This run uses the ASAP7 PDK with modified .lib files. The gates' delay, capacitance and power values were changed, so the results differ from those of the original ASAP7. The other PDK files (.lef, .gds, wire RC) are unchanged.

**src/rtl/spi_target.sv**
```systemverilog
// ---------------------------------------------------------------------------
// spi_target
//   SPI target (peripheral) endpoint. MSB-first 8-bit frames, SCK idle low,
//   CSX active low. SDI is sampled on SCK rise, SDO shifts on SCK fall. All
//   pins are oversampled and synchronized into clk.
//
// Parameters
//   SYNC_STAGES  synchronizer depth for CSX/SCK/SDI (2..3)
//   IDLE_BYTE    byte shifted out when no tx byte is queued
//
// Ports
//   clk, rst_n          target clock, async active-low reset
//   CSX, SCK, SDI       SPI pins from the initiator
//   SDO, SDO_OE         SPI data out and its output enable
//   tx_data/valid/ready tx byte handshake (one-byte buffer)
//   rx_data/valid/ack   rx byte handshake (rx_valid sticky until ack)
//   selected            synchronized, inverted CSX
//   rx_overrun          only with SPI_TARGET_OVERRUN_EN defined
//
// Optional feature macro: SPI_TARGET_OVERRUN_EN
// ---------------------------------------------------------------------------
module spi_target #(
    parameter int unsigned SYNC_STAGES = 2,
    parameter logic [7:0]  IDLE_BYTE   = 8'h00
) (
    input  logic       clk,
    input  logic       rst_n,
    input  logic       CSX,
    input  logic       SCK,
    input  logic       SDI,
    output logic       SDO,
    output logic       SDO_OE,
    input  logic [7:0] tx_data,
    input  logic       tx_valid,
    output logic       tx_ready,
    output logic [7:0] rx_data,
    output logic       rx_valid,
    input  logic       rx_ack,
    output logic       selected
`ifdef SPI_TARGET_OVERRUN_EN
    ,
    output logic       rx_overrun
`endif
);

    typedef enum logic {
        IDLE   = 1'b0,
        ACTIVE = 1'b1
    } state_t;

    state_t                 state;
    logic [SYNC_STAGES-1:0] csx_sync;
    logic [SYNC_STAGES-1:0] sck_sync;
    logic [SYNC_STAGES-1:0] sdi_sync;
    logic [SYNC_STAGES-1:0] sync_ok;
    logic                   csx_s;
    logic                   sck_s;
    logic                   sdi_s;
    logic                   csx_q;
    logic                   sck_q;
    logic                   rise_p;
    logic                   fall_p;
    logic                   sdi_p;
    logic                   armed;
    logic [2:0]             bit_cnt;
    logic [7:0]             tx_shift;
    logic [7:0]             rx_shift;
    logic [7:0]             tx_buf;
    logic                   tx_full;

    assign csx_s    = csx_sync[SYNC_STAGES-1];
    assign sck_s    = sck_sync[SYNC_STAGES-1];
    assign sdi_s    = sdi_sync[SYNC_STAGES-1];

    assign selected = ~csx_s;
    assign tx_ready = ~tx_full;
    assign SDO_OE   = (state == ACTIVE);
    assign SDO      = SDO_OE & tx_shift[7];

    always_ff @(posedge clk or negedge rst_n) begin
        if (!rst_n) begin
            csx_sync   <= '1;
            sck_sync   <= '0;
            sdi_sync   <= '0;
            sync_ok    <= '0;
            csx_q      <= 1'b1;
            sck_q      <= 1'b0;
            rise_p     <= 1'b0;
            fall_p     <= 1'b0;
            sdi_p      <= 1'b0;
            armed      <= 1'b0;
            state      <= IDLE;
            bit_cnt    <= '0;
            tx_shift   <= IDLE_BYTE;
            rx_shift   <= '0;
            tx_buf     <= '0;
            tx_full    <= 1'b0;
            rx_data    <= '0;
            rx_valid   <= 1'b0;
`ifdef SPI_TARGET_OVERRUN_EN
            rx_overrun <= 1'b0;
`endif
        end else begin
            csx_sync <= {csx_sync[SYNC_STAGES-2:0], CSX};
            sck_sync <= {sck_sync[SYNC_STAGES-2:0], SCK};
            sdi_sync <= {sdi_sync[SYNC_STAGES-2:0], SDI};
            // sync_ok marks when csx_s holds a real pin sample rather than
            // the reset preset, so a CSX low at reset release is not
            // mistaken for a fresh select.
            sync_ok  <= {sync_ok[SYNC_STAGES-2:0], 1'b1};

            csx_q  <= csx_s;
            sck_q  <= sck_s;
            // Edge pulses and SDI are registered together so the data bit
            // stays aligned with its rise pulse.
            rise_p <= sck_s & ~sck_q;
            fall_p <= ~sck_s & sck_q;
            sdi_p  <= sdi_s;

            if (sync_ok[SYNC_STAGES-1] && csx_s) begin
                armed <= 1'b1;
            end

            // Writes need an empty buffer, pulls need a full one, so the two
            // tx_full updates below never land in the same clk.
            if (tx_valid && !tx_full) begin
                tx_buf  <= tx_data;
                tx_full <= 1'b1;
            end

            if (rx_ack) begin
                rx_valid <= 1'b0;
            end
`ifdef SPI_TARGET_OVERRUN_EN
            if (rx_ack) begin
                rx_overrun <= 1'b0;
            end
`endif

            case (state)
                IDLE: begin
                    if (armed && csx_q && !csx_s) begin
                        state   <= ACTIVE;
                        bit_cnt <= '0;
                        if (tx_full) begin
                            tx_shift <= tx_buf;
                            tx_full  <= 1'b0;
                        end else begin
                            tx_shift <= IDLE_BYTE;
                        end
                    end
                end
                ACTIVE: begin
                    if (csx_s) begin
                        // Deselect drops any partial byte.
                        state   <= IDLE;
                        bit_cnt <= '0;
                    end else begin
                        if (rise_p) begin
                            rx_shift <= {rx_shift[6:0], sdi_p};
                            if (bit_cnt == 3'd7) begin
                                bit_cnt  <= '0;
                                rx_data  <= {rx_shift[6:0], sdi_p};
                                rx_valid <= 1'b1;
`ifdef SPI_TARGET_OVERRUN_EN
                                if (rx_valid && !rx_ack) begin
                                    rx_overrun <= 1'b1;
                                end
`endif
                            end else begin
                                bit_cnt <= bit_cnt + 3'd1;
                            end
                        end
                        if (fall_p) begin
                            if (bit_cnt != 3'd0) begin
                                tx_shift <= {tx_shift[6:0], 1'b0};
                            end else if (tx_full) begin
                                tx_shift <= tx_buf;
                                tx_full  <= 1'b0;
                            end else begin
                                tx_shift <= IDLE_BYTE;
                            end
                        end
                    end
                end
                default: state <= IDLE;
            endcase
        end
    end

endmodule

```
**config.mk**
```make
export PLATFORM = asap7
export DESIGN_NAME = spi_target
export DESIGN_NICKNAME = d
export VERILOG_FILES = /design/src/rtl/spi_target.sv
export SDC_FILE = /design/constraint.sdc
export NUM_CORES = 1
export LEC_CHECK = 0
export BUFFER_PORTS_ARGS = -buffer_cell BUFx2_ASAP7_75t_R
export CORE_MARGIN = 1
export CORE_UTILIZATION = 52
export CORNER = TC
export CTS_CLUSTER_DIAMETER = 5
export CTS_CLUSTER_SIZE = 20
export DETAILED_ROUTE_END_ITERATION = 8
export PLACE_DENSITY = 0.77
export SLEW_MARGIN = 10
export SYNTH_ARGS = -nofsm -noshare
export SYNTH_HDL_FRONTEND = slang
export SYNTH_SLANG_ARGS = --single-unit
export TC_NLDM_LIB_FILES = /design/modified/asap7sc7p5t_AO_RVT_TT_nldm_211120.lib /design/modified/asap7sc7p5t_INVBUF_RVT_TT_nldm_220122.lib /design/modified/asap7sc7p5t_OA_RVT_TT_nldm_211120.lib /design/modified/asap7sc7p5t_SIMPLE_RVT_TT_nldm_211120.lib /design/modified/asap7sc7p5t_SEQ_RVT_TT_nldm_220123.lib
```
**constraint.sdc**
```tcl
# times in ps, capacitances in fF
create_clock -name clk -period 290 [get_ports clk]
set_input_delay 43.5 -clock clk [delete_from_list [all_inputs] [get_ports clk]]
set_output_delay 43.5 -clock clk [all_outputs]
set_load 2 [all_outputs]
```
**asap7_excerpts/config.mk**
```make
# Some lines of asap7/config.mk
# A value set with ?= is a default, which the design's own settings replace.
export DONT_USE_CELLS          = *x1p*_ASAP7* *xp*_ASAP7*
export DONT_USE_CELLS          += SDF* ICG*
export MIN_ROUTING_LAYER       ?= M2
export MIN_CLK_ROUTING_LAYER   ?= M4
export MAX_ROUTING_LAYER       ?= M7
```
**asap7_excerpts/tech.lef**
```lef
# Some lines of asap7/lef/asap7_tech_1x_201209.lef
LAYER M2
  TYPE ROUTING ;
  DIRECTION HORIZONTAL ;
  WIDTH 0.018 ;
  PITCH 0.045 0.036 ;
END M2
LAYER M3
  TYPE ROUTING ;
  DIRECTION VERTICAL ;
  PITCH 0.036 ;
  WIDTH 0.018 ;
END M3
LAYER M4
  TYPE ROUTING ;
  DIRECTION HORIZONTAL ;
  PITCH 0.048 ;
  WIDTH 0.024 ;
END M4
LAYER M5
  TYPE ROUTING ;
  DIRECTION VERTICAL ;
  PITCH 0.048 ;
  WIDTH 0.024 ;
END M5
LAYER M6
  TYPE ROUTING ;
  DIRECTION HORIZONTAL ;
  PITCH 0.064 ;
  WIDTH 0.032 ;
END M6
LAYER M7
  TYPE ROUTING ;
  DIRECTION VERTICAL ;
  PITCH 0.064 ;
  WIDTH 0.032 ;
  TYPE ROUTING ;
  DIRECTION VERTICAL ;
END M7
# Some lines of asap7/lef/asap7sc7p5t_28_R_1x_220121a.lef
SITE asap7sc7p5t
  CLASS CORE ;
  SIZE 0.054 BY 0.270 ;
END asap7sc7p5t
```
**asap7_excerpts/setRC.tcl**
```tcl
# Some lines of asap7/setRC.tcl
# Resistance in kohm and capacitance in fF, per um of wire. Final timing uses extracted values instead.
set_layer_rc -layer M2 -resistance 4.62311E-02 -capacitance 1.84542E-01
set_layer_rc -layer M3 -resistance 3.63251E-02 -capacitance 1.53955E-01
set_layer_rc -layer M4 -resistance 2.03083E-02 -capacitance 1.89434E-01
set_layer_rc -layer M5 -resistance 1.93005E-02 -capacitance 1.71593E-01
set_layer_rc -layer M6 -resistance 1.18619E-02 -capacitance 1.76146E-01
set_layer_rc -layer M7 -resistance 1.25311E-02 -capacitance 1.47030E-01
set_wire_rc -signal -resistance 3.23151E-02 -capacitance 1.73323E-01
set_wire_rc -clock -resistance 5.13971E-02 -capacitance 1.44549E-01
```
**asap7_excerpts/modified/cells.lib**
```liberty
/* modified .lib (not the original values) */
/* An excerpt, not the whole library; the values are the modified ones that the flow read. It holds,
   for a selection of cell families, the type with the most instances after synthesis of run 1. It
   also covers part of the worst setup path after layout of run 1. Some of that path's arcs have
   their delay table, with only the index points near the path's slews and loads. Of an arc's
   conditions, only those that set its delay on the path are kept. Further tables are examples, with
   their first few index points only. All files have the units and conditions of the first. Other
   cells, attributes and tables are omitted. */
/* /design/modified/asap7sc7p5t_AO_RVT_TT_nldm_211120.lib (modified) */
library (asap7sc7p5t_AO_RVT_TT_nldm_211120) {
  delay_model : table_lookup;
  capacitive_load_unit (1,ff);
  leakage_power_unit : "1pW";
  time_unit : "1ps";
  voltage_unit : "1V";
  input_threshold_pct_fall : 50;
  input_threshold_pct_rise : 50;
  nom_voltage : 0.7;
  output_threshold_pct_fall : 50;
  output_threshold_pct_rise : 50;
  slew_lower_threshold_pct_fall : 10;
  slew_lower_threshold_pct_rise : 10;
  slew_upper_threshold_pct_fall : 90;
  slew_upper_threshold_pct_rise : 90;
  lu_table_template (delay_template_7x7_x1) {
    variable_1 : input_net_transition;
    variable_2 : total_output_net_capacitance;
  }
  cell (AOI21x1_ASAP7_75t_R) {
    area : 0.11664;
    leakage_power () {
      value : 206.943;
    }
    pin (Y) {
      direction : output;
      function : "(!A1 * !B) + (!A2 * !B)";
      max_capacitance : 23.04;
    }
    pin (A1) {
      direction : input;
      capacitance : 1.16815;
    }
    pin (A2) {
      direction : input;
      capacitance : 1.01145;
    }
    pin (B) {
      direction : input;
      capacitance : 1.19109;
    }
  }
  cell (AOI22x1_ASAP7_75t_R) {
    area : 0.1458;
    pin (Y) {
      direction : output;
      function : "(!A1 * !B1) + (!A1 * !B2) + (!A2 * !B1) + (!A2 * !B2)";
      max_capacitance : 46.08;
      timing () {
        related_pin : "B1";
        timing_sense : negative_unate;
        timing_type : combinational;
        when : "(!A1 * A2 * B2)";
        cell_rise (delay_template_7x7_x1) {
          index_1 ("10, 20");
          index_2 ("0.72, 1.44");
          values ( \
            "21.3669, 25.7147", \
            "25.417, 29.8708" \
          );
        }
      }
    }
    pin (A1) {
      direction : input;
      capacitance : 1.12481;
    }
    pin (A2) {
      direction : input;
      capacitance : 1.26574;
    }
    pin (B1) {
      direction : input;
      capacitance : 1.02633;
    }
    pin (B2) {
      direction : input;
      capacitance : 1.17742;
    }
  }
}
/* /design/modified/asap7sc7p5t_INVBUF_RVT_TT_nldm_220122.lib (modified) */
library (asap7sc7p5t_INVBUF_RVT_TT_nldm_211120) {
  lu_table_template (delay_template_7x7_x1) {
    variable_1 : input_net_transition;
    variable_2 : total_output_net_capacitance;
  }
  cell (BUFx2_ASAP7_75t_R) {
    area : 0.0729;
    leakage_power () {
      value : 313.78;
    }
    pin (Y) {
      direction : output;
      function : "A";
      max_capacitance : 92.16;
    }
    pin (A) {
      direction : input;
      capacitance : 0.507565;
    }
  }
  cell (BUFx6f_ASAP7_75t_R) {
    area : 0.1458;
    pin (Y) {
      direction : output;
      function : "A";
      max_capacitance : 184.32;
      timing () {
        related_pin : "A";
        timing_sense : positive_unate;
        timing_type : combinational;
        cell_fall (delay_template_7x7_x1) {
          index_1 ("5, 10, 20, 40");
          index_2 ("5.76, 11.52");
          values ( \
            "21.182, 25.581", \
            "23.3254, 27.7332", \
            "27.4703, 31.8786", \
            "34.6347, 39.1962" \
          );
        }
      }
    }
    pin (A) {
      direction : input;
      capacitance : 1.14273;
    }
  }
  cell (INVx1_ASAP7_75t_R) {
    area : 0.04374;
    leakage_power () {
      value : 145.803;
    }
    pin (Y) {
      direction : output;
      function : "!A";
      max_capacitance : 46.08;
      timing () {
        related_pin : "A";
        timing_sense : negative_unate;
        timing_type : combinational;
        cell_rise (delay_template_7x7_x1) {
          index_1 ("5, 10");
          index_2 ("0.72, 1.44");
          values ( \
            "10.4298, 14.8603", \
            "13.136, 17.54" \
          );
        }
      }
    }
    pin (A) {
      direction : input;
      capacitance : 0.712917;
    }
  }
}
/* /design/modified/asap7sc7p5t_OA_RVT_TT_nldm_211120.lib (modified) */
library (asap7sc7p5t_OA_RVT_TT_nldm_211120) {
  lu_table_template (delay_template_7x7_x1) {
    variable_1 : input_net_transition;
    variable_2 : total_output_net_capacitance;
  }
  power_lut_template (power_template_7x7_x1) {
    variable_1 : input_transition_time;
    variable_2 : total_output_net_capacitance;
  }
  cell (OA21x2_ASAP7_75t_R) {
    area : 0.10206;
    leakage_power () {
      value : 243.616;
    }
    pin (Y) {
      direction : output;
      function : "(A1 * B) + (A2 * B)";
      max_capacitance : 92.16;
      timing () {
        related_pin : "B";
        timing_sense : positive_unate;
        timing_type : combinational;
        when : "(A1 * !A2)";
        cell_fall (delay_template_7x7_x1) {
          index_1 ("10, 20, 40");
          index_2 ("1.44, 2.88");
          values ( \
            "26.7554, 31.0238", \
            "31.8997, 36.1681", \
            "40.6041, 45.0348" \
          );
        }
      }
      internal_power () {
        related_pin : "B";
        when : "(!A1 * A2)";
        rise_power (power_template_7x7_x1) {
          index_1 ("5, 10, 20");
          index_2 ("1.44, 2.88, 5.76");
          values ( \
            "0.212824, 0.223108, 0.233543", \
            "0.208287, 0.218261, 0.228962", \
            "0.203159, 0.207777, 0.219399" \
          );
        }
      }
    }
    pin (A1) {
      direction : input;
      capacitance : 0.621246;
    }
    pin (A2) {
      direction : input;
      capacitance : 0.655078;
    }
    pin (B) {
      direction : input;
      capacitance : 0.641372;
    }
  }
}
/* /design/modified/asap7sc7p5t_SIMPLE_RVT_TT_nldm_211120.lib (modified) */
library (asap7sc7p5t_SIMPLE_RVT_TT_nldm_211120) {
  lu_table_template (delay_template_7x7_x1) {
    variable_1 : input_net_transition;
    variable_2 : total_output_net_capacitance;
  }
  power_lut_template (power_template_7x7_x1) {
    variable_1 : input_transition_time;
    variable_2 : total_output_net_capacitance;
  }
  cell (AND2x2_ASAP7_75t_R) {
    area : 0.08748;
    leakage_power () {
      value : 214.194;
    }
    pin (Y) {
      direction : output;
      function : "(A * B)";
      max_capacitance : 92.16;
    }
    pin (A) {
      direction : input;
      capacitance : 0.512326;
    }
    pin (B) {
      direction : input;
      capacitance : 0.557901;
    }
  }
  cell (AND3x4_ASAP7_75t_R) {
    area : 0.20412;
    pin (Y) {
      direction : output;
      function : "(A * B * C)";
      max_capacitance : 184.32;
      timing () {
        related_pin : "A";
        timing_sense : positive_unate;
        timing_type : combinational;
        cell_fall (delay_template_7x7_x1) {
          index_1 ("40, 80, 160");
          index_2 ("2.88, 5.76");
          values ( \
            "45.1624, 49.4539", \
            "58.5126, 63.1911", \
            "77.3585, 82.7195" \
          );
        }
      }
    }
    pin (A) {
      direction : input;
      capacitance : 1.05461;
    }
    pin (B) {
      direction : input;
      capacitance : 1.01001;
    }
    pin (C) {
      direction : input;
      capacitance : 1.04388;
    }
  }
  cell (NAND2x1_ASAP7_75t_R) {
    area : 0.08748;
    leakage_power () {
      value : 150.539;
    }
    pin (Y) {
      direction : output;
      function : "(!A) + (!B)";
      max_capacitance : 46.08;
      timing () {
        related_pin : "A";
        timing_sense : negative_unate;
        timing_type : combinational;
        cell_rise (delay_template_7x7_x1) {
          index_1 ("5, 10, 20");
          index_2 ("0.72, 1.44");
          values ( \
            "11.5186, 14.8088", \
            "13.4227, 16.8209", \
            "17.4833, 20.8175" \
          );
        }
      }
      internal_power () {
        related_pin : "B";
        rise_power (power_template_7x7_x1) {
          index_1 ("5, 10");
          index_2 ("0.72, 1.44");
          values ( \
            "0.207468, 0.215721", \
            "0.199306, 0.205772" \
          );
        }
      }
    }
    pin (A) {
      direction : input;
      capacitance : 0.92087;
    }
    pin (B) {
      direction : input;
      capacitance : 0.921008;
    }
  }
  cell (NOR2x1_ASAP7_75t_R) {
    area : 0.08748;
    leakage_power () {
      value : 176.435;
    }
    pin (Y) {
      direction : output;
      function : "(!A * !B)";
      max_capacitance : 46.08;
      timing () {
        related_pin : "A";
        timing_sense : negative_unate;
        timing_type : combinational;
        cell_rise (delay_template_7x7_x1) {
          index_1 ("5, 10");
          index_2 ("0.72, 1.44, 2.88");
          values ( \
            "12.2499, 15.953, 23.2483", \
            "14.2345, 17.9669, 25.3" \
          );
        }
      }
    }
    pin (A) {
      direction : input;
      capacitance : 1.37186;
    }
    pin (B) {
      direction : input;
      capacitance : 1.39354;
    }
  }
  cell (OR3x1_ASAP7_75t_R) {
    area : 0.08748;
    leakage_power () {
      value : 129.41;
    }
    pin (Y) {
      direction : output;
      function : "(A) + (B) + (C)";
      max_capacitance : 46.08;
      timing () {
        related_pin : "B";
        timing_sense : positive_unate;
        timing_type : combinational;
        cell_fall (delay_template_7x7_x1) {
          index_1 ("10, 20");
          index_2 ("0.72, 1.44");
          values ( \
            "37.1418, 41.8031", \
            "40.2559, 44.9192" \
          );
        }
      }
    }
    pin (A) {
      direction : input;
      capacitance : 0.757132;
    }
    pin (B) {
      direction : input;
      capacitance : 0.707919;
    }
    pin (C) {
      direction : input;
      capacitance : 0.708285;
    }
  }
  cell (TIEHIx1_ASAP7_75t_R) {
    area : 0.04374;
    leakage_power () {
      value : 1.42047;
    }
    pin (H) {
      direction : output;
      function : "1";
    }
  }
}
/* /design/modified/asap7sc7p5t_SEQ_RVT_TT_nldm_220123.lib (modified) */
library (asap7sc7p5t_SEQ_RVT_TT_nldm_220123) {
  lu_table_template (delay_template_7x7) {
    variable_1 : input_net_transition;
    variable_2 : total_output_net_capacitance;
  }
  power_lut_template (passive_power_template_7x1) {
    variable_1 : input_transition_time;
  }
  cell (DFFASRHQNx1_ASAP7_75t_R) {
    area : 0.37908;
    leakage_power () {
      value : 464.574;
    }
    pin (QN) {
      direction : output;
      function : "IQN";
      max_capacitance : 46.08;
      timing () {
        related_pin : "CLK";
        timing_sense : non_unate;
        timing_type : rising_edge;
        cell_fall (delay_template_7x7) {
          index_1 ("20, 40, 80, 160");
          index_2 ("2.88, 5.76, 11.52");
          values ( \
            "93.9981, 111.459, 139.567", \
            "101.366, 118.832, 146.96", \
            "112.053, 129.524, 157.656", \
            "126.626, 144.097, 172.206" \
          );
        }
      }
    }
    pin (CLK) {
      direction : input;
      capacitance : 0.541592;
      internal_power () {
        when : "(!D * !RESETN * !SETN * !QN)";
        rise_power (passive_power_template_7x1) {
          index_1 ("5, 10");
          values ( \
            "0.333767, 0.330135" \
          );
        }
      }
    }
    pin (D) {
      direction : input;
      capacitance : 0.657164;
    }
    pin (RESETN) {
      direction : input;
      capacitance : 0.865554;
    }
    pin (SETN) {
      direction : input;
      capacitance : 1.26296;
    }
    ff (IQN,IQNN) {
      clear : "!SETN";
      clocked_on : "CLK";
      next_state : "!D";
      preset : "!RESETN";
    }
  }
}
```
The following results are with the modified .lib, not the original.
# == Yosys cells after proc, flatten, opt, wreduce, memory -nomap -nowiden ==
# Index checks and enable logic that the tools add are counted.
# word_totals
regBits,51
in_bits,15
elab_cells,69
# classes
addsub,1
eq_ne,5
muxes,26
bitwise_logic,8
n_reduce_logical,11
# ops
cell,n
$mux 8,5
$pmux 8 s2,1
$mux 1,13
$mux 3,4
$pmux 3 s2,1
$reduce_and 3->1,2
$not 1->1,5
$logic_and 1x1->1,4
$ne 2x2->1 const B,2
$pmux 1 s2,2
$reduce_and 4->1,1
$add 3x1->3 const B,1
$and 1x1->1,3
$eq 3x3->1 const B,1
$ne 3x1->1 const B,1
$reduce_bool 3->1,1
$logic_not 1->1,2
$ne 2x1->1 const B,1
$reduce_and 2->1,1

# == Depth between registers and ports, before layout ==
# Gate-level depths: netlist of run 1.
# depth
depth_word,8
depth_mapped,6
depth_no_buf,4

# == Worst setup path before layout of run 1 ==
# OpenSTA, ideal clock, no wires.
# synth_timing
path_type,reg2reg
start,reg bit_cnt[0]
end,reg rx_data[0]
setup_time_ps,29.8
t_arrival_ps,298.2
t_required_ps,260.2
path_slack_ps,-38.0
path_stages_with_launch,5
synth_period_minus_slack_ps,328.0
path_cell_list,DFFASRHQNx1 -> INVx1 -> AND5x2 -> BUFx2 -> OA21x2
# synth_via
elab_chain_len,2
# synth_rtl
item,line,source
"start, declared",65,logic [2:0] bit_cnt;
"start signal, assigned",171,bit_cnt <= bit_cnt + 3'd1;
$eq 3x3->1,161,if (bit_cnt == 3'd7) begin
$reduce_and 4->1 (no line),-,
"end signal, assigned",163,"rx_data <= {rx_shift[6:0], sdi_p};"
"end, declared",36,"output logic [7:0] rx_data,"
# Every way passes these cells.
# A chain may end at the register's enable or synchronous reset.

# == Worst setup path in the final report of run 1 ==
# layout_timing
start,reg bit_cnt[2]
end,reg tx_shift[2]
# layout_via
elab_chain_len,5
# layout_rtl
item,line,source
$reduce_bool 3->1,175,if (bit_cnt != 3'd0) begin
$mux 8,175,
$mux 8,174,if (fall_p) begin
$mux 8,154,if (csx_s) begin
$pmux 8 s2,140,case (state)
"end signal, assigned",146,tx_shift <= tx_buf;
"end signal, assigned",176,"tx_shift <= {tx_shift[6:0], 1'b0};"
"end signal, assigned",178,tx_shift <= tx_buf;
"end, declared",66,logic [7:0] tx_shift;
# Every way passes these cells. The select of a mux whose other input is x is not followed.

# == Use of the excerpt's cells after synthesis of run 1 ==
# synth_cells_by_type
cell_type,n,total_area_um2
DFFASRHQNx1,51,19.333
OA21x2,24,2.449
INVx1,23,1.006
NAND2x1,17,1.487
OR3x1,17,1.487
AND2x2,10,0.875
AOI21x1,9,1.050
AOI22x1,7,1.021
NOR2x1,5,0.437
BUFx2,5,0.364
BUFx6f,1,0.146
TIEHIx1,1,0.044
types not in the excerpt (15),24,2.785
all cells,194,32.484

# == Slew, load and delay along the final worst setup path of run 1 ==
# Extracted parasitics: loads include the wires, and delays are computed at the effective capacitance, not at the whole load.
# layout_launch
path_type,reg2reg
launch_clock_arrival_ps,69.7
# layout_path_arcs
cell_type,arc,edges,wire_delay_in_ps,in_slew_ps,fanout,output_load_fF,cell_delay_ps
DFFASRHQNx1,CLK->QN,rise->fall,0.0,58.1,3,4.08,113.1
AND3x4,A->Y,fall->fall,0.6,62.3,2,4.19,54.4
BUFx6f,A->Y,fall->fall,0.4,19.6,8,6.67,27.6
OR3x1,B->Y,fall->fall,0.5,15.2,1,0.86,39.6
OA21x2,B->Y,fall->fall,0.1,17.6,1,1.46,30.7
AOI22x1,B1->Y,fall->rise,0.2,16.2,1,1.14,26.4
# layout_path_end
t_arrival_ps,363.4
t_required_ps,333.3
path_slack_ps,-30.2

The following results are with the modified .lib, not the original.
==> qor.txt, run 1 <==
Outcome - finished with violations
Violations in the final reports - setup timing
Required time worst endpoint - 333 ps
Htree depth - 2
Post-Place Cells - 345
Most used flip-flop cell after synthesis - DFFASRHQNx1_ASAP7_75t_R
Cell taking the most area after synthesis - DFFASRHQNx1_ASAP7_75t_R
Relative slew slack - 52.5%
Final total negative setup slack - -320 ps
Initial DRC count - 63
Number of diodes - 0
Slew Limit Fails - 0
Setup-violating endpoint count in the final report - 22
Post-Syn Area per Cell - 0.167 sq um
Unrepaired setup endpoints after global routing - true
Slowest-stage cell, CP - DFFASRHQNx1_ASAP7_75t_R
Critical Path Fanout Max - 8
Placed cell areas - 39.9 sq um
Least-Margin Pin Slew - 152 ps
Proportion of layout cells with a drive suffix above 1 - 43.7%
Critical path endpoint category - flop
Sequential fraction of design power - 51.0%
Part of the total power dissipated in combinational logic - 35.6%
Area of the mapped netlist - 32.5 sq um
Pin count of the biggest net entering global routing - 17
Syn Inst Count - 194
Sw frac - 33.5%
Sequential element share of the synthesized area - 59.5%
Num CTS Buffers - 5
Fin Hold WS - 8.11 ps
Synth-to-Final Area Change - 38.8%
Yosys warnings - 1
Power density normalized to cell area - 16,100 nW/um^2
Detailed-route vias per instance - 5.68
Antenna-violating nets left - 0
Highest cell delay on the worst timing path - 113 ps
Floorplan die width - 9.90 microns
Overall die area - 98.1 sq um
Final Power - 727 uW
Number of maximum-capacitance violations - 0
Sw power - 243 uW
Internal power - 483 uW
Critical path launch point type - flop
Total global-route track usage - 7.12%
Post-route clock period utilization - 110%
Wire per inst - 1.48 microns
Clock-pin slew on the worst setup and hold paths - 58 ps
Highest attainable clock frequency - 3120 MHz
Area contributors post-synth - DFFASRHQNx1_ASAP7_75t_R, OA21x2_ASAP7_75t_R, NAND2x1_ASAP7_75t_R, OR3x1_ASAP7_75t_R, AOI21x1_ASAP7_75t_R
WS Path Type - reg -> reg
Routed wire length - 578 microns
Worst endpoint data arrival time - 363 ps
Fin. Hold Viols - 0
Area fraction of the dominant cell type after synthesis - 59.5%
Final non-filler cell area - 45.1 sq um
Leakage - 62.5 nW
Clock network fraction of design power - 13.4%
Final min period - 320 ps
Cell variety after synth - 27
Maximum buffer depth of the clock tree - 2
TritonCTS clock tree - built
Die height - 9.90 microns
Top Ports - 28
Path category of the worst min-delay check - in -> reg
Util after Layout - 76.2%
Number of buffers added on ports - 27
Final HPWL from detailed placement - 386 microns
Vias post-DR - 2,215
Root cell of the clock tree - BUFx2_ASAP7_75t_R
Max Clock Skew - 7.92 ps
Final estimated routing congestion in global placement - 0.565
Total of flip-flops plus latches after synthesis - 51
Global route overflow - 0
Setup slack after placement - -18.8 ps
Buffers and inverters on the worst path - 1
Non-filler cells in the finished layout - 390
Clock latency on the worst-skew pair - 70 ps
Site Rows - 28
First-pass GRT wire length - 909 microns
Remaining DRCs - 0
First-pass iteration count of the detailed router - 4
Worst-case vdd ir drop - 3.97 mV
Post-layout net count - 348
Cells along the critical path - AND3x4 -> BUFx6f -> OR3x1 -> OA21x2 -> AOI22x1
TritonCTS Sinks - 51
Kind of cell with the highest combined delay on the critical path - flip-flops
Post-synthesis async set-or-reset flop share - 100%
Vias in the first global route - 2,068
Initial Utilization - 54.9%
Post-route worst setup slack - -30.2 ps
Core Box Area - 59.2 sq um
-- final timing paths --
check	to	cells after the start	slack, ps	start
max in group asynchronous	tx_full	5	195	rst_n
min reg2reg	sck_sync[1]	1	65	sck_sync[0]
max reg2reg	tx_shift[2]	5	-30	bit_cnt[2]
max	tx_shift[2]	5	-30	bit_cnt[2]
min in group asynchronous	csx_sync[0]	4	14	rst_n
min	tx_buf[0]	3	8	tx_data[0]
-- registers in the layout, indices dropped and copies added (netlist names), 2 cells and up --
signal / count
sdi_sync: 2
rx_shift: 7
tx_buf: 8
tx_shift: 8
csx_sync: 2
rx_data: 8
sck_sync: 2
sync_ok: 2
bit_cnt: 3
-- per-layer routing --
metal | track usage (%) | part of all wire, % | up-vias | wire (microns)
M7 | 0 | 0 | - | 0
M3 | 13.7 | 49 | 118 | 284
M1 | - | - | 868 | -
M2 | 16.8 | 37 | 1200 | 212
M5 | 2.28 | 4.0 | 0 | 23
M6 | 0 | 0 | 0 | 0
M4 | 2.40 | 9.9 | 29 | 57
-- power groups by stage --
stage / registers (mW) / logic (mW) / clock network [mW]
2_1_floorplan: 0.374 / 0.164 / 0
3_3_place_gp: 0.377 / 0.211 / 0
3_5_place_dp: 0.377 / 0.214 / 0
4_1_cts: 0.369 / 0.236 / 0.0980
5_1_grt: 0.374 / 0.270 / 0.104
6_report: 0.370 / 0.259 / 0.0975
-- cell usage after synthesis (2+ instances only) --
master	count
AOI21x1_ASAP7_75t_R	9
BUFx3_ASAP7_75t_R	2
AND3x1_ASAP7_75t_R	5
DFFASRHQNx1_ASAP7_75t_R	51
NOR2x1_ASAP7_75t_R	5
BUFx2_ASAP7_75t_R	5
OA21x2_ASAP7_75t_R	24
AOI22x1_ASAP7_75t_R	7
INVx1_ASAP7_75t_R	23
AND2x2_ASAP7_75t_R	10
NAND2x1_ASAP7_75t_R	17
OR3x1_ASAP7_75t_R	17
AO21x1_ASAP7_75t_R	4
OAI21x1_ASAP7_75t_R	2
-- cell type report --
cell class | count | area [sq um]
Multi-Input combinational cell | 110 | 12.0
Tap cell | 56 | 1.63
Clock inverter | 2 | 0.146
Fill cell | 281 | 14.1
Clock buffer | 6 | 0.467
Inverter | 25 | 1.24
Sequential cell | 51 | 19.3
Tie cell | 52 | 2.27
Timing Repair Buffer | 88 | 8.03
-- worst register-to-register path, stage by stage (launching register included) --
cell and delay, ps:
DFFASRHQNx1_ASAP7_75t_R 113, AND3x4_ASAP7_75t_R 55, BUFx6f_ASAP7_75t_R 28, OR3x1_ASAP7_75t_R 40, OA21x2_ASAP7_75t_R 31, AOI22x1_ASAP7_75t_R 27
-- cell usage in the layout (no fill, tap or decap), drive strengths merged --
cell and instances:
AOI22 7, OA21 24, AO21 4, NOR2 6, OAI21 2, OA211 1, INV 27, AND5 3
AND2 11, AOI21 9, AND3 5, OR3 17, TIEHI 52, AO32 1, DFFASRHQN 51, OR5 1
AND4 1, OR2 1, NAND2 17, BUF 94
-- what timing repair did --
action                                  4_1_cts  5_1_grt
gates resized for setup                      21        9
endpoints found under the setup margin       31       31
hold endpoints to repair                     27        1
gates cloned                                  1        1
setup buffers                                 6        8
hold buffers                                 20        1
pin swaps                                    16        9
-- logic make-up after synthesis --
family | share of synthesized area, %
and+or+nand+nor | 17.3
AOI/OAI and AO/OA | 16.4
buffers and inverters | 6.64
other | 0.135
DFF | 59.5
Power figures use the tool's default switching activity.
==> run 2: changes to the inputs <==
- ABC_AREA: unset -> 1
- CORE_UTILIZATION: 52 -> 53
- HOLD_SLACK_MARGIN: unset -> 12.0
The following results are with the modified .lib, not the original.
==> run 2 against run 1 <==
The run still ends with setup timing unresolved. Register-to-register slack improved by 6 ps. Clock power rose by 2.3%. Via count rose by 4.7%. Non-clock buffer count rose by 4. Largest cell class unchanged. Highest routed layer unchanged.
==> qor.txt, run 2 <==
Root cell of the clock tree - BUFx2_ASAP7_75t_R
Cell variety after synth - 22 (-19%)
Htree depth - 2 (unchanged)
Floorplan die width - 10.3 microns (+3.9%)
Most frequent standard cell in the layout excluding fill and tap cells - BUFx2_ASAP7_75t_R
Critical Path Start - SDO_OE
Final estimated routing congestion in global placement - 0.530 (-6.2%)
Total of flip-flops plus latches after synthesis - 51 (unchanged)
Setup-violating endpoint count in the final report - 26 (+18%)
First-pass GRT wire length - 1.00 mm (+10%)
Critical path launch point type - flop
Initial DRC count - 20 (-68%)
Cell mode on critical path - BUFx6f_ASAP7_75t_R
Number of diodes - 0 (unchanged)
Vias post-DR - 2,320 (+4.7%)
Post-route clock period utilization - 110% (about the same)
TritonCTS Sinks - 51 (unchanged)
Most frequent cell after synthesis - DFFASRHQNx1_ASAP7_75t_R
Sw power - 235 uW (-3.6%)
Post-Place Cells - 377 (+9.3%)
Unrepaired setup endpoints after global routing - true
Num CTS Buffers - 5 (unchanged)
Routed wire length - 604 microns (+4.5%)
Top Ports - 28 (unchanged)
Max Clock Skew - 7.86 ps (-0.0644 ps)
Critical register-to-register path startpoint - SDO_OE
Overall die area - 106 sq um (+7.9%)
Detailed-route vias per instance - 5.33 (-6.1%)
Clock network fraction of design power - 15.0% (+1.6 points)
Sequential fraction of design power - 49.2% (-1.8 points)
Outcome - finished with violations
Final non-filler cell area - 49.3 sq um (+9.3%)
Synth-to-Final Area Change - 35.3%
Fin. Hold Viols - 0 (unchanged)
Proportion of layout cells with a drive suffix above 1 - 37.3% (-6.4 points)
WS Path Type - reg -> out
Worst Min Path Start - CSX
Worst endpoint data arrival time - 277 ps (-87 ps)
Post-layout net count - 389 (+12%)
Non-filler cells in the finished layout - 435 (+12%)
Highest attainable clock frequency - 3120 MHz (about the same)
Global route overflow - 0 (unchanged)
Pin count of the biggest net entering global routing - 28 (+11)
Post-synthesis async set-or-reset flop share - 100% (unchanged)
Core Box Area - 66.9 sq um (+13%)
Sequential element share of the synthesized area - 53.1% (-6.4 points)
Least-Margin Pin Slew - 122 ps (-29.9 ps)
Relative slew slack - 61.9% (+9.4 points)
Total global-route track usage - 7.17% (+0.051 points)
Violations in the final reports - setup timing
Critical path endpoint category - output pin
Area contributors post-synth - DFFASRHQNx1_ASAP7_75t_R, NAND3x1_ASAP7_75t_R, NAND2x1_ASAP7_75t_R, OAI21x1_ASAP7_75t_R, INVx1_ASAP7_75t_R
Highest cell delay on the worst timing path - 106 ps (-7 ps)
Area fraction of the dominant cell type after synthesis - 53.1% (-6.4 points)
Die height - 10.3 microns (+3.9%)
Placed cell areas - 43.1 sq um (+8.0%)
Cell taking the most area after synthesis - DFFASRHQNx1_ASAP7_75t_R
Area of the mapped netlist - 36.4 sq um (+12%)
Registers with the most flip-flops - rx_data x8, tx_buf x8, tx_shift x8
Slew Limit Fails - 0 (unchanged)
Vias in the first global route - 2,337 (+13%)
TritonCTS clock tree - built
Final HPWL from detailed placement - 379 microns (-1.8%)
Most used flip-flop cell after synthesis - DFFASRHQNx1_ASAP7_75t_R
Path category of the worst min-delay check - in -> reg
Final min period - 320 ps (-0.0990 ps)
Yosys warnings - 1 (unchanged)
Maximum buffer depth of the clock tree - 2 (unchanged)
Number of maximum-capacitance violations - 0 (unchanged)
Required time worst endpoint - 247 ps (-87 ps)
Initial Utilization - 54.4% (-0.45 points)
Final Power - 665 uW (-8.5%)
Internal power - 430 uW (-11%)
Clock-pin slew on the worst setup and hold paths - 60 ps (+2 ps)
Fin Hold WS - 16.9 ps (+8.80 ps)
Commonest cells after routing, fill and taps aside - BUFx2_ASAP7_75t_R, TIEHIx1_ASAP7_75t_R, DFFASRHQNx1_ASAP7_75t_R
Remaining DRCs - 0 (unchanged)
Site Rows - 30 (+7.1%)
Slowest-stage cell, CP - DFFASRHQNx1_ASAP7_75t_R
Number of buffers added on ports - 27 (unchanged)
Leading cell types by count after synthesis - DFFASRHQNx1_ASAP7_75t_R, INVx1_ASAP7_75t_R, NAND2x1_ASAP7_75t_R, NAND3x1_ASAP7_75t_R, OAI21x1_ASAP7_75t_R
Sw frac - 35.3% (+1.8 points)
Critical Path Fanout Max - 3 (-5)
Post-Syn Area per Cell - 0.158 sq um (-5.8%)
Syn Inst Count - 231 (+19%)
Minimum setup slack among reg-to-reg paths - -25 ps (+6 ps)
Power density normalized to cell area - 13,500 nW/um^2 (-16%)
First-pass iteration count of the detailed router - 3 (-1)
Leakage - 68.7 nW (+10%)
Wire per inst - 1.39 microns (-6.3%)
Post-route worst setup slack - -30.1 ps (+0.0990 ps)
Worst-case vdd ir drop - 3.62 mV (-8.7%)
Cells along the critical path - BUFx3 -> BUFx6f -> NOR2x2 -> BUFx6f
Clock latency on the worst-skew pair - 72 ps (about the same)
Antenna-violating nets left - 0 (unchanged)
Part of the total power dissipated in combinational logic - 35.8% (+0.2 points)
[run 2: path summary, 6_finish.rpt]
kind / cells past startpoint / to
min in group asynchronous: 5 / csx_sync[0]
max in group asynchronous: 5 / tx_shift[7]
worst min-delay path: 4 / csx_sync[0]
worst min register to register: 1 / sdi_p
worst max register to register: 7 / tx_shift[6]
worst max-delay path: 4 / SDO
[run 2: worst max-delay path, delay by kind of cell (launching register included)]
kind / cells / cell delay [ps]
simple gates: 1 / 14
buf+inv: 3 / 85
flops: 1 / 106
[run 2: per-layer routing]
layer	part of all wire [%]	wire, microns	up-vias	global-route usage [%]
M2	35	210	1285	14.0
M6	0	0	0	0
M1	-	-	940	-
M5	2.0	12	0	1.95
M3	56	338	80	16.1
M4	7.1	43	15	2.77
M7	0	0	-	0
[run 2: area by class of cell]
type	instances	area (sq um)
Sequential cell	51	19.3
Fill cell	325	17.6
Multi-Input combinational cell	125	14.9
Timing Repair Buffer	92	8.35
Tie cell	52	2.27
Inverter	47	2.11
Tap cell	60	1.75
Clock buffer	6	0.467
Clock inverter	2	0.146
[run 2: logic make-up after synthesis]
logic type / after synthesis / synth area share [%]
AND/OR/NAND/NOR: 85 / 26.7
buffers and inverters: 57 / 9.13
flip-flops: 51 / 53.1
AO/OA/AOI/OAI: 37 / 10.9
other: 1 / 0.120
[run 2: metrics by stage]
stage	setup TNS, ps	utilization [%]	setup slack, ps
floorplan	-475	-	-33.7
global placement	-17.9	64.5	-4.66
detailed placement	-60.0	64.5	-9.26
CTS	-213	71.2	-29.9
global route	-543	73.7	-39.9
finish	-319	73.7	-30.1
[run 2: power by group through the flow]
stage | Combinational, mW | Clock [mW] | Sequential [mW]
6_report | 0.238 | 0.0997 | 0.327
5_1_grt | 0.249 | 0.106 | 0.330
4_1_cts | 0.222 | 0.100 | 0.324
3_5_place_dp | 0.201 | 0 | 0.335
3_3_place_gp | 0.198 | 0 | 0.334
2_1_floorplan | 0.171 | 0 | 0.330
[run 2: what timing repair did]
item                                   4_1_cts  5_1_grt
endpoints found under the hold margin       36        0
pin swaps                                    5        2
cloned                                       4        1
setup buffers                                8       11
hold buffers                                26        0
setup endpoints to repair                   28       31
resized for setup                           25       12
